===== src/rtl/io_input_port.sv =====
// io_input_port: synchronises and debounces the submit button, samples the
// switch bank, and holds one captured word for the CPU until it is acknowledged.
// Lost presses (a press while a word is still unread) set a sticky Overrun flag.
module io_input_port #(
  parameter int WIDTH           = 16,
  parameter int SYNC_STAGES     = 2,
  parameter int DEBOUNCE_CYCLES = 16
) (
  input  logic             Clk,
  input  logic             Rst_n,
  input  logic [WIDTH-1:0] Switches,
  input  logic             Button,
  input  logic             InputAck,
  input  logic             OverrunClr,
  output logic [WIDTH-1:0] Input,
  output logic             InputValid,
  output logic             Overrun,
  output logic             BtnLevel
);

  // Counter only ever needs to reach DEBOUNCE_CYCLES-1.
  localparam int CW = (DEBOUNCE_CYCLES > 2) ? $clog2(DEBOUNCE_CYCLES) : 1;
  localparam logic [CW-1:0] CNT_LAST = CW'(DEBOUNCE_CYCLES - 1);

  typedef enum logic [1:0] {
    S_LOW,
    S_RISE_CHK,
    S_HIGH,
    S_FALL_CHK
  } state_t;

  logic [SYNC_STAGES-1:0]            btn_sync;
  logic [SYNC_STAGES-1:0][WIDTH-1:0] sw_sync;
  logic                              btn_s;
  logic [WIDTH-1:0]                  sw_s;

  state_t        state, state_nxt;
  logic [CW-1:0] cnt, cnt_nxt;
  logic          press, press_nxt;
  logic          overrun_set;

  assign btn_s = btn_sync[SYNC_STAGES-1];
  assign sw_s  = sw_sync[SYNC_STAGES-1];

  // Synchroniser chains for the button and every switch bit.
  // NOTE: sequential state uses non-blocking (<=) so every flop samples the
  // pre-edge value of its neighbour; blocking here would collapse the chain.
  always_ff @(posedge Clk or negedge Rst_n) begin
    if (!Rst_n) begin
      btn_sync <= '0;
      sw_sync  <= '0;
    end else begin
      btn_sync <= {btn_sync[SYNC_STAGES-2:0], Button};
      sw_sync  <= {sw_sync[SYNC_STAGES-2:0], Switches};
    end
  end

  // Debounce state, stability counter and the one-cycle press strobe.
  always_ff @(posedge Clk or negedge Rst_n) begin
    if (!Rst_n) begin
      state <= S_LOW;
      cnt   <= '0;
      press <= 1'b0;
    end else begin
      state <= state_nxt;
      cnt   <= cnt_nxt;
      press <= press_nxt;
    end
  end

  // Debounce next-state: an edge is accepted only after the synchronised level
  // has been stable for DEBOUNCE_CYCLES consecutive cycles.
  // NOTE: every output of this block is given a default first, so no path
  // leaves a signal unassigned and no latch is inferred.
  always_comb begin
    state_nxt = state;
    cnt_nxt   = cnt;
    press_nxt = 1'b0;
    unique case (state)
      S_LOW: begin
        if (btn_s) begin
          state_nxt = S_RISE_CHK;
          cnt_nxt   = CW'(1);
        end
      end
      S_RISE_CHK: begin
        if (!btn_s) begin
          state_nxt = S_LOW;
          cnt_nxt   = '0;
        end else if (cnt == CNT_LAST) begin
          state_nxt = S_HIGH;
          cnt_nxt   = '0;
          press_nxt = 1'b1;
        end else begin
          cnt_nxt = cnt + 1'b1;
        end
      end
      S_HIGH: begin
        if (!btn_s) begin
          state_nxt = S_FALL_CHK;
          cnt_nxt   = CW'(1);
        end
      end
      S_FALL_CHK: begin
        if (btn_s) begin
          state_nxt = S_HIGH;
          cnt_nxt   = '0;
        end else if (cnt == CNT_LAST) begin
          state_nxt = S_LOW;
          cnt_nxt   = '0;
        end else begin
          cnt_nxt = cnt + 1'b1;
        end
      end
      default: begin
        state_nxt = S_LOW;
        cnt_nxt   = '0;
      end
    endcase
  end

  assign BtnLevel    = (state == S_HIGH) || (state == S_FALL_CHK);
  assign overrun_set = press && InputValid && !InputAck;

  // Holding register: capture on press when the slot is free or being
  // released this cycle; otherwise the press is dropped and flagged.
  always_ff @(posedge Clk or negedge Rst_n) begin
    if (!Rst_n) begin
      Input      <= '0;
      InputValid <= 1'b0;
    end else if (press) begin
      if (!InputValid || InputAck) begin
        Input      <= sw_s;
        InputValid <= 1'b1;
      end
    end else if (InputAck) begin
      InputValid <= 1'b0;
    end
  end

  // Sticky overrun flag; a new overrun beats a simultaneous clear.
  always_ff @(posedge Clk or negedge Rst_n) begin
    if (!Rst_n) begin
      Overrun <= 1'b0;
    end else if (overrun_set) begin
      Overrun <= 1'b1;
    end else if (OverrunClr) begin
      Overrun <= 1'b0;
    end
  end

endmodule


===== config.mk =====
export PLATFORM = asap7
export DESIGN_NAME = io_input_port
export DESIGN_NICKNAME = d
export VERILOG_FILES = /design/src/rtl/io_input_port.sv
export SDC_FILE = /design/constraint.sdc
export NUM_CORES = 1
export LEC_CHECK = 0
export ABC_AREA = 1
export BUFFER_PORTS_ARGS = -buffer_cell BUFx2_ASAP7_75t_R
export CAP_MARGIN = 5
export CORE_AREA = 1 1 9.9 10.1
export CORNER = BC
export CTS_CLUSTER_SIZE = 20
export DETAILED_ROUTE_END_ITERATION = 10
export DIE_AREA = 0 0 10.9 11.1
export SLEW_MARGIN = 20
export SYNTH_ARGS = -nofsm -noshare
export SYNTH_HDL_FRONTEND = slang
export SYNTH_SLANG_ARGS = --single-unit
export TNS_END_PERCENT = 20

===== constraint.sdc =====
# times in ps, capacitances in fF
create_clock -name Clk -period 240 [get_ports Clk]
set_clock_uncertainty 20 [all_clocks]
set_input_delay 48 -clock Clk [delete_from_list [all_inputs] [get_ports Clk]]
set_output_delay 48 -clock Clk [all_outputs]
set_load 5 [all_outputs]

=== Yosys cells after proc, flatten, opt, wreduce, memory -nomap -nowiden ===
Cells that the tools add are included.

* Add/sub/neg operators: 1
* Multiply operators: 0
* Div/mod/pow operators: 0
* $lt $le $gt $ge: 0
* Equal/unequal tests: 9
* Shifts and indexed selects: 0
* Multiplexer cells: 21
* Bitwise gates (word level): 0
* Reduce and logical (&&, ||, !) cells: 13

{| class="wikitable"
|+ Operators by type and width
! operator !! count
|-
| two-way mux 4 bit || 5
|-
| one-hot mux 4 bit (4 select lines) || 1
|-
| two-way mux 2 bit || 6
|-
| two-way mux 1 bit || 8
|-
| one-hot mux 2 bit (4 select lines) || 1
|-
| inequality test 3 bit, second input constant || 2
|-
| AND reduction 2 bit || 3
|-
| adder 4 x 1 -> 4 bit, second input constant || 1
|-
| == test 2 bit, second input constant || 2
|-
| == test 4 bit, second input constant || 1
|-
| inequality test 2 bit, second input constant || 2
|-
| AND reduction 4 bit || 1
|-
| nonzero test 2 bit || 2
|-
| == test 2 x 1 -> 1 bit, second input constant || 1
|-
| logical AND 1 bit || 2
|-
| zero test 1 bit || 2
|-
| zero test 2 bit || 1
|-
| logical OR 1 bit || 2
|-
| inequality test 2 x 1 -> 1 bit, second input constant || 1
|}

* Flip-flop bits (word level): 59
* Bits in latches: 0
* Bits in writable memories: 0
* ROM bits: 0
* Logic and storage cells: 53
* Memories: 0

=== Longest topological paths before layout ===
Gate-level depths: netlist of run 1.

* Depth after elaboration: 4
* Mapped depth: 5
* Gate-level depth less buffers: 4

=== Worst setup path after synthesis of run 1 ===
OpenSTA, ideal clock, no wires.

* Kind: flip-flop to flip-flop
* Start: reg state[0]
* End: reg state[0]
* Library setup time: 14.7 ps
* Data arrival time: 119.4 ps
* Path slack: 85.9 ps
* Cell stages (with the launch flop): 5
* Clock period less this slack: 154.1 ps
* Path through: DFFASRHQNx1 > INVx1 > AND2x2 > NAND2x1 > AND2x2

* Word-level cells in the longest chain between the ends: 3

{| class="wikitable"
|+ RTL lines
! element !! line !! RTL
|-
| from (decl) || 37 || <nowiki>state_t state, state_nxt;</nowiki>
|-
| from (signal assigned) || 65 || <nowiki>state <= state_nxt;</nowiki>
|-
| == test 2 x 1 -> 1 bit (tied with other cells) || 79 || <nowiki>unique case (state)</nowiki>
|-
| inequality test 3 bit (no line) / inequality test 2 bit (equally long branches) || - ||
|-
| AND reduction 4 bit (no line) || - ||
|}

Several ways; a longest one is shown, not always the timed one.
A chain may end at the register's enable or synchronous reset.

=== Final worst setup path of run 1 ===
* Start: reg state[1]
* End: out BtnLevel

* Word-level cells in the longest chain between the ends: 2

{| class="wikitable"
|+ RTL lines
! element !! line !! RTL
|-
| == test 2 bit || 122 || <nowiki>assign BtnLevel = (state == S_HIGH) || (state == S_FALL_CHK);</nowiki>
|-
| logical OR 1 bit * || 122 ||
|-
| to (decl) || 18 || <nowiki>output logic BtnLevel</nowiki>
|}

Every way passes the cells marked *; elsewhere a longest branch is shown, timed or not.

==> impl_metrics.json, run 1 <==
{
  "grt_overflow_total": 0,
  "cp_max_fo": 3,
  "antenna_left": 0,
  "cp_slowest_cell": "DFFASRHQNx1",
  "critical_path_arrival_ps": 140,
  "min_period_ps": 208,
  "first_iter_violations": 37,
  "wl_per_cell_um": 1.14,
  "path_clk_slew_ps": 23,
  "dp_hpwl_um": 302,
  "crit_start": "state[1]",
  "setup_violations": 0,
  "path_depth": 2,
  "ys_top_cells_by_area": "DFFASRHQNx1 (73%), OA21x2 (6.3%), NAND2x1 (6.0%), INVx1 (5.8%), OAI21x1 (1.1%)",
  "drv_cap": 0,
  "regToRegSetupSlack_ps": 63,
  "nets": 332,
  "yosysMostFrequentCell": "DFFASRHQNx1",
  "p_total_uw": 618,
  "status": "completed",
  "fp.dieArea_um2": 121,
  "grt_max_degree": 33,
  "wl_um": 435,
  "worst_pin_slew_ps": 104,
  "cts_tree": "built",
  "synth_common_cells": "DFFASRHQNx1 (59), INVx1 (41), NAND2x1 (21)",
  "initial_core_util_pct": 39.0,
  "path_delay_family": "flip-flops",
  "layout-drive-gt1-share_pct": 39.0,
  "cts-resized-gates": 0,
  "h-tree-depth": 3,
  "rsz0062_at_grt": "false",
  "r2r-end": "Input[4]",
  "tns_ps": 0,
  "dieWidth_um": 10.9,
  "numCtsBuffers": 9,
  "clock_latency_ps": 44,
  "crit_type": "reg2out",
  "cts_setup_buffers": 0,
  "grt_first_pass_wirelength_um": 752,
  "syn_avg_cell_area_um2": 0.189,
  "drv_slew": 0,
  "syn2layout_area_growth_pct": 38.4,
  "grtUsageTotal_pct": 5.07,
  "vias": 1804,
  "end_kind": "primary output",
  "synth_top_area_share_pct": 72.8,
  "crit_buf_inv": 2,
  "slowest_delay_ps": 52,
  "crit_end": "BtnLevel",
  "worstPathRequired_ps": 172,
  "postSynth.asyncResetShare_pct": 100,
  "num_rows": 33,
  "synth_comb_area_leader": "compound AO/OA/AOI/OAI gates",
  "routed_via_density": 4.73,
  "cts-root-buf": "BUFx2",
  "whs_ps": 3.71,
  "clock-sinks": 59,
  "crit_chain": "INVx1 > BUFx2",
  "synthFlopType": "DFFASRHQNx1",
  "max-slew-margin-rel_pct": 67.5,
  "synthAdderAreaFrac_pct": 0,
  "netlist_area_um2": 30.7,
  "max-clock-path-buffers": 2,
  "first_pass_iters": 2,
  "grt_pass1_vias": 1767,
  "r2r_cells": 3,
  "hp-class": "in2reg",
  "ys_types": 18,
  "gp_congestion": 0.502,
  "powerDensity_mw_per_mm2": 14500,
  "fp.dieH_um": 11.1,
  "io_pins": 40,
  "synth-warning-count": 1,
  "period_share_pct": 86.9,
  "ys_seq_area_share_pct": 72.8,
  "core_region_area_um2": 78.9,
  "r2r_start": "press",
  "synth.largest_area_cell": "DFFASRHQNx1",
  "ys_ff_latch": 59,
  "drc_errors": 0,
  "hold_viol": 0,
  "vdd_ir_drop_max_uv": 2850,
  "synth_compound_area_share_pct": 9.06,
  "synth-simple-area-share_pct": 8.68,
  "start_kind": "flop",
  "synthCells": 163,
  "n_antenna_cell": 0,
  "fillers": 432,
  "cellLeakagePower_uw": 0.0185,
  "synthXorXnorAreaFrac_pct": 2.09,
  "portBuffers": 39,
  "fmax_mhz": 4800
}
## stage by stage
step | cells | worst slack (ps) | instance area [um^2] | utilization [%]
after floorplan | 221 | 85.9 | 33.3 | -
after global placement | 325 | 50.8 | 37.9 | 48.0
after detailed placement | 325 | 49.6 | 37.9 | 48.0
after CTS | 378 | 29.4 | 42.3 | 53.6
after global routing | 381 | 25.3 | 42.5 | 53.9
final | 381 | 31.5 | 42.5 | 53.9
## registers in the layout, indices dropped and copies added (netlist names)
| name | count |
|---|---|
| press | 1 |
| state | 2 |
| sw_sync | 16 |
| cnt | 4 |
| InputValid | 1 |
| sw_s | 16 |
| Input | 16 |
| btn_sync | 2 |
| Overrun | 1 |
## power breakdown
group,internal [uW],switching (uW),leakage (uW),total (uW)
logic,26.5,29.0,0.0107,55.5
clock network,149,135,0.00130,284
registers,270,8.63,0.00658,278
total,445,173,0.0185,618
## layout by cell type, fill, tap and decap left out, drive strengths merged
| master | instances |
|---|---|
| XNOR2 | 2 |
| AO21 | 1 |
| AND2 | 2 |
| AO32 | 1 |
| OAI22 | 2 |
| DFFASRHQN | 59 |
| NOR3 | 1 |
| OAI21 | 3 |
| TIEHI | 59 |
| INV | 44 |
| NAND2 | 21 |
| XOR2 | 2 |
| OA21 | 19 |
| NOR2 | 2 |
| BUF | 95 |
| NAND3 | 2 |
## cell families (layout without fill, tap and decap cells)
kind of cell           after synthesis  after routing
AND/OR/NAND/NOR                     28             28
XOR/XNOR                             4              4
other                                1             59
flip-flops                          59             59
buffers and inverters               45            139
AO/OA/AOI/OAI                       26             26
## routing by layer
| metal | routed length [um] | global-route usage (%) | vias up |
|---|---|---|---|
| M6 | 0 | 0 | 0 |
| M4 | 26 | 2.14 | 35 |
| M5 | 30 | 3.58 | 0 |
| M3 | 223 | 9.99 | 72 |
| M1 | - | - | 715 |
| M2 | 154 | 9.42 | 982 |
| M7 | 0 | 0 | - |
## area by class of cell
class	count	area [um^2]	area share [%]
Sequential cell	59	22.4	52.6
Multi-Input combinational cell	58	6.09	14.3
Timing Repair Buffer	82	6.07	14.3
Tie cell	59	2.58	6.07
Tap cell	66	1.92	4.52
Inverter	42	1.85	4.35
Clock buffer	13	1.47	3.46
Clock inverter	2	0.190	0.446
## worst min path at each step
stage,to,slack (ps),cells past startpoint,start
2_1_floorplan,btn_sync[1],11,1,btn_sync[0]
3_3_place_gp,sw_s[11],11,1,sw_sync[11]
3_5_place_dp,sw_s[5],11,1,sw_sync[5]
4_1_cts,sw_sync[10],1,3,Switches[10]
5_1_grt,sw_sync[9],0.2,3,Switches[9]
6_report,sw_sync[9],4,3,Switches[9]
## what timing repair did
item / in CTS / in global routing
hold endpoints to repair: 33 / 3
hold buffers: 38 / 3
setup endpoints to repair: 0 / 0
## worst register-to-register path: cells and delay by family, from the launching register on
kind	cells	stage delay, ps
compound gates	2	89
buf+inv	1	9
flops	1	45
Note: power is estimated with default switching activity, not from simulation.
==> run 2: changes to the inputs <==
--- a/config.mk
+++ b/config.mk
@@ -8,11 +8,13 @@
 export ABC_AREA = 1
 export BUFFER_PORTS_ARGS = -buffer_cell BUFx2_ASAP7_75t_R
 export CAP_MARGIN = 5
-export CORE_AREA = 1 1 9.9 10.1
+export CORE_AREA = 1 1 11.3 11.5
 export CORNER = BC
 export CTS_CLUSTER_SIZE = 20
 export DETAILED_ROUTE_END_ITERATION = 10
-export DIE_AREA = 0 0 10.9 11.1
+export DIE_AREA = 0 0 12.3 12.5
+export REMOVE_ABC_BUFFERS = 1
+export SETUP_SLACK_MARGIN = 10.0
 export SLEW_MARGIN = 20
 export SYNTH_ARGS = -nofsm -noshare
 export SYNTH_HDL_FRONTEND = slang
==> run 2 against run 1 <==
  * Clock-buffer cell count increased by 3
  * Die area is 27% higher
  * Utilization is 13 points lower
  * Non-clock buffer count decreased by 3
  * Critical endpoint unchanged
  * Largest cell class unchanged
  * Largest power group unchanged
  * Highest routed layer unchanged
==> impl_metrics.json, run 2 (synthesis gave the netlist of run 1 again) <==
{
  "layout-drive-gt1-share_pct": 38.7,
  "final_common_cell": "BUFx2",
  "max-clock-path-buffers": 2,
  "mostFrequentLayoutCells": "BUFx2 (88), DFFASRHQNx1 (59), TIEHIx1 (59)",
  "min_path_cells": 3,
  "cts_tree": "built",
  "tns_ps": 0,
  "vias": 1786,
  "cellLeakagePower_uw": 0.0186,
  "cts-resized-gates": 0,
  "dp_hpwl_um": 338,
  "end_kind": "primary output",
  "drv_cap": 0,
  "clock-sinks": 59,
  "max-slew-margin-rel_pct": 74.5,
  "start_kind": "flop",
  "hold_viol": 0,
  "initial_core_util_pct": 29.2,
  "powerDensity_mw_per_mm2": 14400,
  "place_inst": 336,
  "placed_area_um2": 38.3,
  "drv_slew": 0,
  "grtUsageTotal_pct": 4.31,
  "cp_max_fo": 3,
  "stdcell_area_um2": 42.7,
  "power_frac_comb_pct": 8.6,
  "core_region_area_um2": 105,
  "status": "completed",
  "dieWidth_um": 12.3,
  "antenna_left": 0,
  "final_cells": 389,
  "io_pins": 40,
  "cts_setup_buffers": 0,
  "grt_first_pass_wirelength_um": 812,
  "critical_path_arrival_ps": 139,
  "crit_type": "reg2out",
  "drc_errors": 0,
  "netSwitchingFraction_pct": 26.6,
  "power_frac_clock_pct": 46.2,
  "wl_per_cell_um": 1.24,
  "grt_max_degree": 60,
  "min_period_ps": 207,
  "first_pass_iters": 2,
  "cts-root-buf": "BUFx2",
  "p_int_uw": 453,
  "h-tree-depth": 3,
  "clock_latency_ps": 43,
  "fp.dieArea_um2": 154,
  "p_total_uw": 617,
  "n_antenna_cell": 0,
  "worst_pin_slew_ps": 81.5,
  "numCtsBuffers": 9,
  "period_share_pct": 86.3,
  "num_rows": 38,
  "hp-class": "in2reg",
  "rsz0062_at_grt": "false",
  "wl_um": 483,
  "worstPathRequired_ps": 172,
  "fmax_mhz": 4830,
  "nets": 329,
  "seqPwrFrac_pct": 45.2,
  "first_iter_violations": 38,
  "path_clk_slew_ps": 21,
  "r2r_cells": 4,
  "power_switching_uw": 164,
  "gp_congestion": 0.509,
  "routed_via_density": 4.59,
  "vdd_ir_drop_max_uv": 3710,
  "grt_overflow_total": 0,
  "grt_pass1_vias": 1806,
  "fp.dieH_um": 12.5,
  "setup_violations": 0,
  "regToRegSetupSlack_ps": 70,
  "portBuffers": 39,
  "syn2layout_area_growth_pct": 39.0
}
## run 2: cell types whose count changed in the layout (fill, tap and decap cells not counted)
cell | before | now
BUFx2 | 89 | 88
BUFx6f | 1 | 2
INVx4 | 1 | 0
INVx5 | 1 | 0
## run 2: path summary, 6_finish.rpt
path	from	end
min in group asynchronous	Rst_n	Input[9]
max in group asynchronous	Rst_n	sw_sync[8]
setup / recovery	state[1]	BtnLevel
hold / removal	Switches[2]	sw_sync[2]
setup reg to reg	InputValid	Input[5]
hold reg to reg	btn_sync[0]	btn_sync[1]
## run 2: timing repair
item	CTS	global route
setup endpoints to repair	0	0
endpoints found under the hold margin	21	0
hold buffers	37	0
## run 2: layout make-up
class | instances | area [um^2]
inverter | 42 | 1.85
multi-input combinational | 58 | 6.09
timing repair buffer | 79 | 5.92
sequential | 59 | 22.4
tie | 59 | 2.58
clock buffer | 16 | 1.69
fill | 542 | 62.5
tap | 76 | 2.22
## run 2: routing by layer
layer	part of all wire, %	track usage, %	routed length [um]	vias to the layer above
M1	-	-	-	710
M2	38	8.32	184	985
M3	49	8.45	239	64
M4	7.7	2.23	37	27
M7	0	0	0	-
M6	0	0	0	0
M5	4.6	2.34	22	0
## run 2: power by group through the flow
stage	clock network [uW]	logic [uW]	registers, uW
6_report	285	53.2	279
5_1_grt	304	56.7	279
4_1_cts	292	53.3	279
3_5_place_dp	0	40.2	287
3_3_place_gp	0	40.1	286
2_1_floorplan	0	23.8	286
## run 2: worst max-delay path, cell delays in order (launching register included)
cell and delay [ps]:
DFFASRHQNx1 52, INVx1 20, BUFx2 24
## run 2: metrics by stage
step                      utilization [%]  hold WS, ps  worst slack, ps
final                                40.6         4.76             32.8
after global routing                 40.6        0.742             24.6
after CTS                            40.6         2.37             30.3
after detailed placement             36.4         11.2             55.9
after global placement               36.4         11.0             56.8
after floorplan                         -         10.8             74.9
==> run 3: changes to the inputs <==
==> constraint.sdc (replaced) <==
# times in ps, capacitances in fF
create_clock -name Clk -period 240 [get_ports Clk]
set_clock_uncertainty 20 [all_clocks]
set_input_delay 0 -clock Clk [delete_from_list [all_inputs] [get_ports Clk]]
set_output_delay 0 -clock Clk [all_outputs]
set_load 5 [all_outputs]
==> run 3 against run 2 <==
  * Sequential share of layout area fell by 6.2 points
  * Routed wire length rose by 6.4%
  * Non-clock buffer count rose by 80
  * Hold slack got worse by 1.8 ps
  * Die area did not move
  * Cell count rose by 20%
  * First-iteration DRC count fell by 5.3%
  * Via count rose by 19%
  * Critical endpoint is now Input[7]
  * Largest cell class unchanged
  * Largest power group unchanged
==> impl_metrics.json, run 3 (synthesis gave the netlist of run 1 again) <==
{
  "mostFrequentLayoutCells": "BUFx2 (167), DFFASRHQNx1 (59), TIEHIx1 (59)",
  "r2r_cells": 3,
  "p_int_uw": 473,
  "clock_latency_ps": 45,
  "status": "completed",
  "hp-class": "in2reg",
  "power_frac_clock_pct": 44.7,
  "grt_pass1_vias": 2100,
  "holdPathEnd": "sw_sync[13]",
  "vias": 2127,
  "end_kind": "flop",
  "drv_cap": 0,
  "max-clock-path-buffers": 2,
  "first_pass_iters": 3,
  "netSwitchingFraction_pct": 27.2,
  "fp.dieH_um": 12.5,
  "r2r_start": "press",
  "drc_errors": 0,
  "vdd_ir_drop_max_uv": 3690,
  "gp_congestion": 0.506,
  "nets": 409,
  "setup_violations": 0,
  "clock-sinks": 59,
  "routed_via_density": 4.54,
  "period_share_pct": 73.4,
  "first_iter_violations": 36,
  "wl_per_cell_um": 1.10,
  "layout-drive-gt1-share_pct": 51.0,
  "fmax_mhz": 5680,
  "seqPwrFrac_pct": 42.8,
  "min_path_cells": 7,
  "start_kind": "flop",
  "cp_max_fo": 32,
  "drv_slew": 0,
  "min_period_ps": 176,
  "h-tree-depth": 3,
  "rsz0062_at_grt": "false",
  "cts_tree": "built",
  "dieWidth_um": 12.3,
  "cts-resized-gates": 0,
  "grt_first_pass_wirelength_um": 877,
  "worst_pin_slew_ps": 103,
  "power_frac_comb_pct": 12.6,
  "portBuffers": 39,
  "wl_um": 514,
  "hold_viol": 0,
  "initial_core_util_pct": 29.2,
  "regToRegSetupSlack_ps": 64,
  "cts-root-buf": "BUFx2",
  "powerDensity_mw_per_mm2": 13400,
  "antenna_left": 0,
  "num_rows": 38,
  "min_from": "Switches[13]",
  "syn2layout_area_growth_pct": 57.7,
  "grtUsageTotal_pct": 4.56,
  "power_switching_uw": 177,
  "r2r-end": "Input[7]",
  "final_common_cell": "BUFx2",
  "grt_max_degree": 33,
  "dp_hpwl_um": 317,
  "crit_type": "reg2reg",
  "final_util_pct": 46.1,
  "critical_path_arrival_ps": 187,
  "max-slew-margin-rel_pct": 67.7,
  "n_antenna_cell": 0,
  "numCtsBuffers": 9,
  "worstPathRequired_ps": 251,
  "path_clk_slew_ps": 23,
  "fp.dieArea_um2": 154,
  "cellLeakagePower_uw": 0.0220,
  "grt_overflow_total": 0,
  "io_pins": 40,
  "core_region_area_um2": 105,
  "tns_ps": 0
}
## run 3: worst max-delay path by stage
stage	from	to	slack [ps]	cells after the start
after CTS	press	Input[7]	65	3
after global placement	press	Input[7]	69	3
final	press	Input[7]	64	3
after detailed placement	press	Input[7]	67	3
after global routing	press	Input[7]	59	3
after floorplan	press	Input[0]	78	3
## run 3: metrics by stage
step | cell area (um^2) | hold slack [ps] | instances | power [uW] | setup WS (ps)
2_1_floorplan | 32.9 | -36.9 | 218 | 309 | 77.9
3_3_place_gp | 38.1 | -18.9 | 334 | 326 | 69.2
5_1_grt | 48.5 | 0.198 | 468 | 673 | 59.1
6_report | 48.5 | 2.99 | 468 | 651 | 64.0
3_5_place_dp | 38.1 | -18.9 | 334 | 327 | 67.1
4_1_cts | 47.2 | -44.4 | 450 | 649 | 65.0
## run 3: layout make-up
cell class | instances | area [um^2]
Timing Repair Buffer | 159 | 11.7
Inverter | 42 | 1.85
Clock inverter | 2 | 0.175
Tie cell | 59 | 2.58
Tap cell | 76 | 2.22
Multi-Input combinational cell | 58 | 6.09
Fill cell | 547 | 56.8
Clock buffer | 13 | 1.53
Sequential cell | 59 | 22.4
## run 3: per-layer routing
metal / part of all wire, % / wire, um / track usage (%) / up-vias
M7: 0 / 0 / 0 / -
M6: 0 / 0 / 0 / 0
M5: 4.7 / 24 / 1.82 / 0
M4: 8.6 / 44 / 2.70 / 27
M3: 52 / 266 / 9.97 / 65
M2: 35 / 178 / 7.84 / 1166
M1: - / - / - / 869
## run 3: what timing repair did
action | in CTS | in global routing
hold buffers | 101 | 18
endpoints found under the setup margin | 0 | 0
setup buffers | 0 | 0
hold endpoints to repair | 94 | 6
## run 3: worst max-delay path, cell delays in order (launching register included)
cell and delay, ps:
DFFASRHQNx1 44, INVx2 9, OA21x2 56, OA21x2 28
## run 3: power by group through the flow
stage	registers (uW)	clock network [uW]	logic [uW]
6_report	278	291	81.8
4_1_cts	278	295	75.3
3_3_place_gp	286	0	39.9
3_5_place_dp	286	0	40.5
5_1_grt	279	307	86.6
2_1_floorplan	286	0	23.8
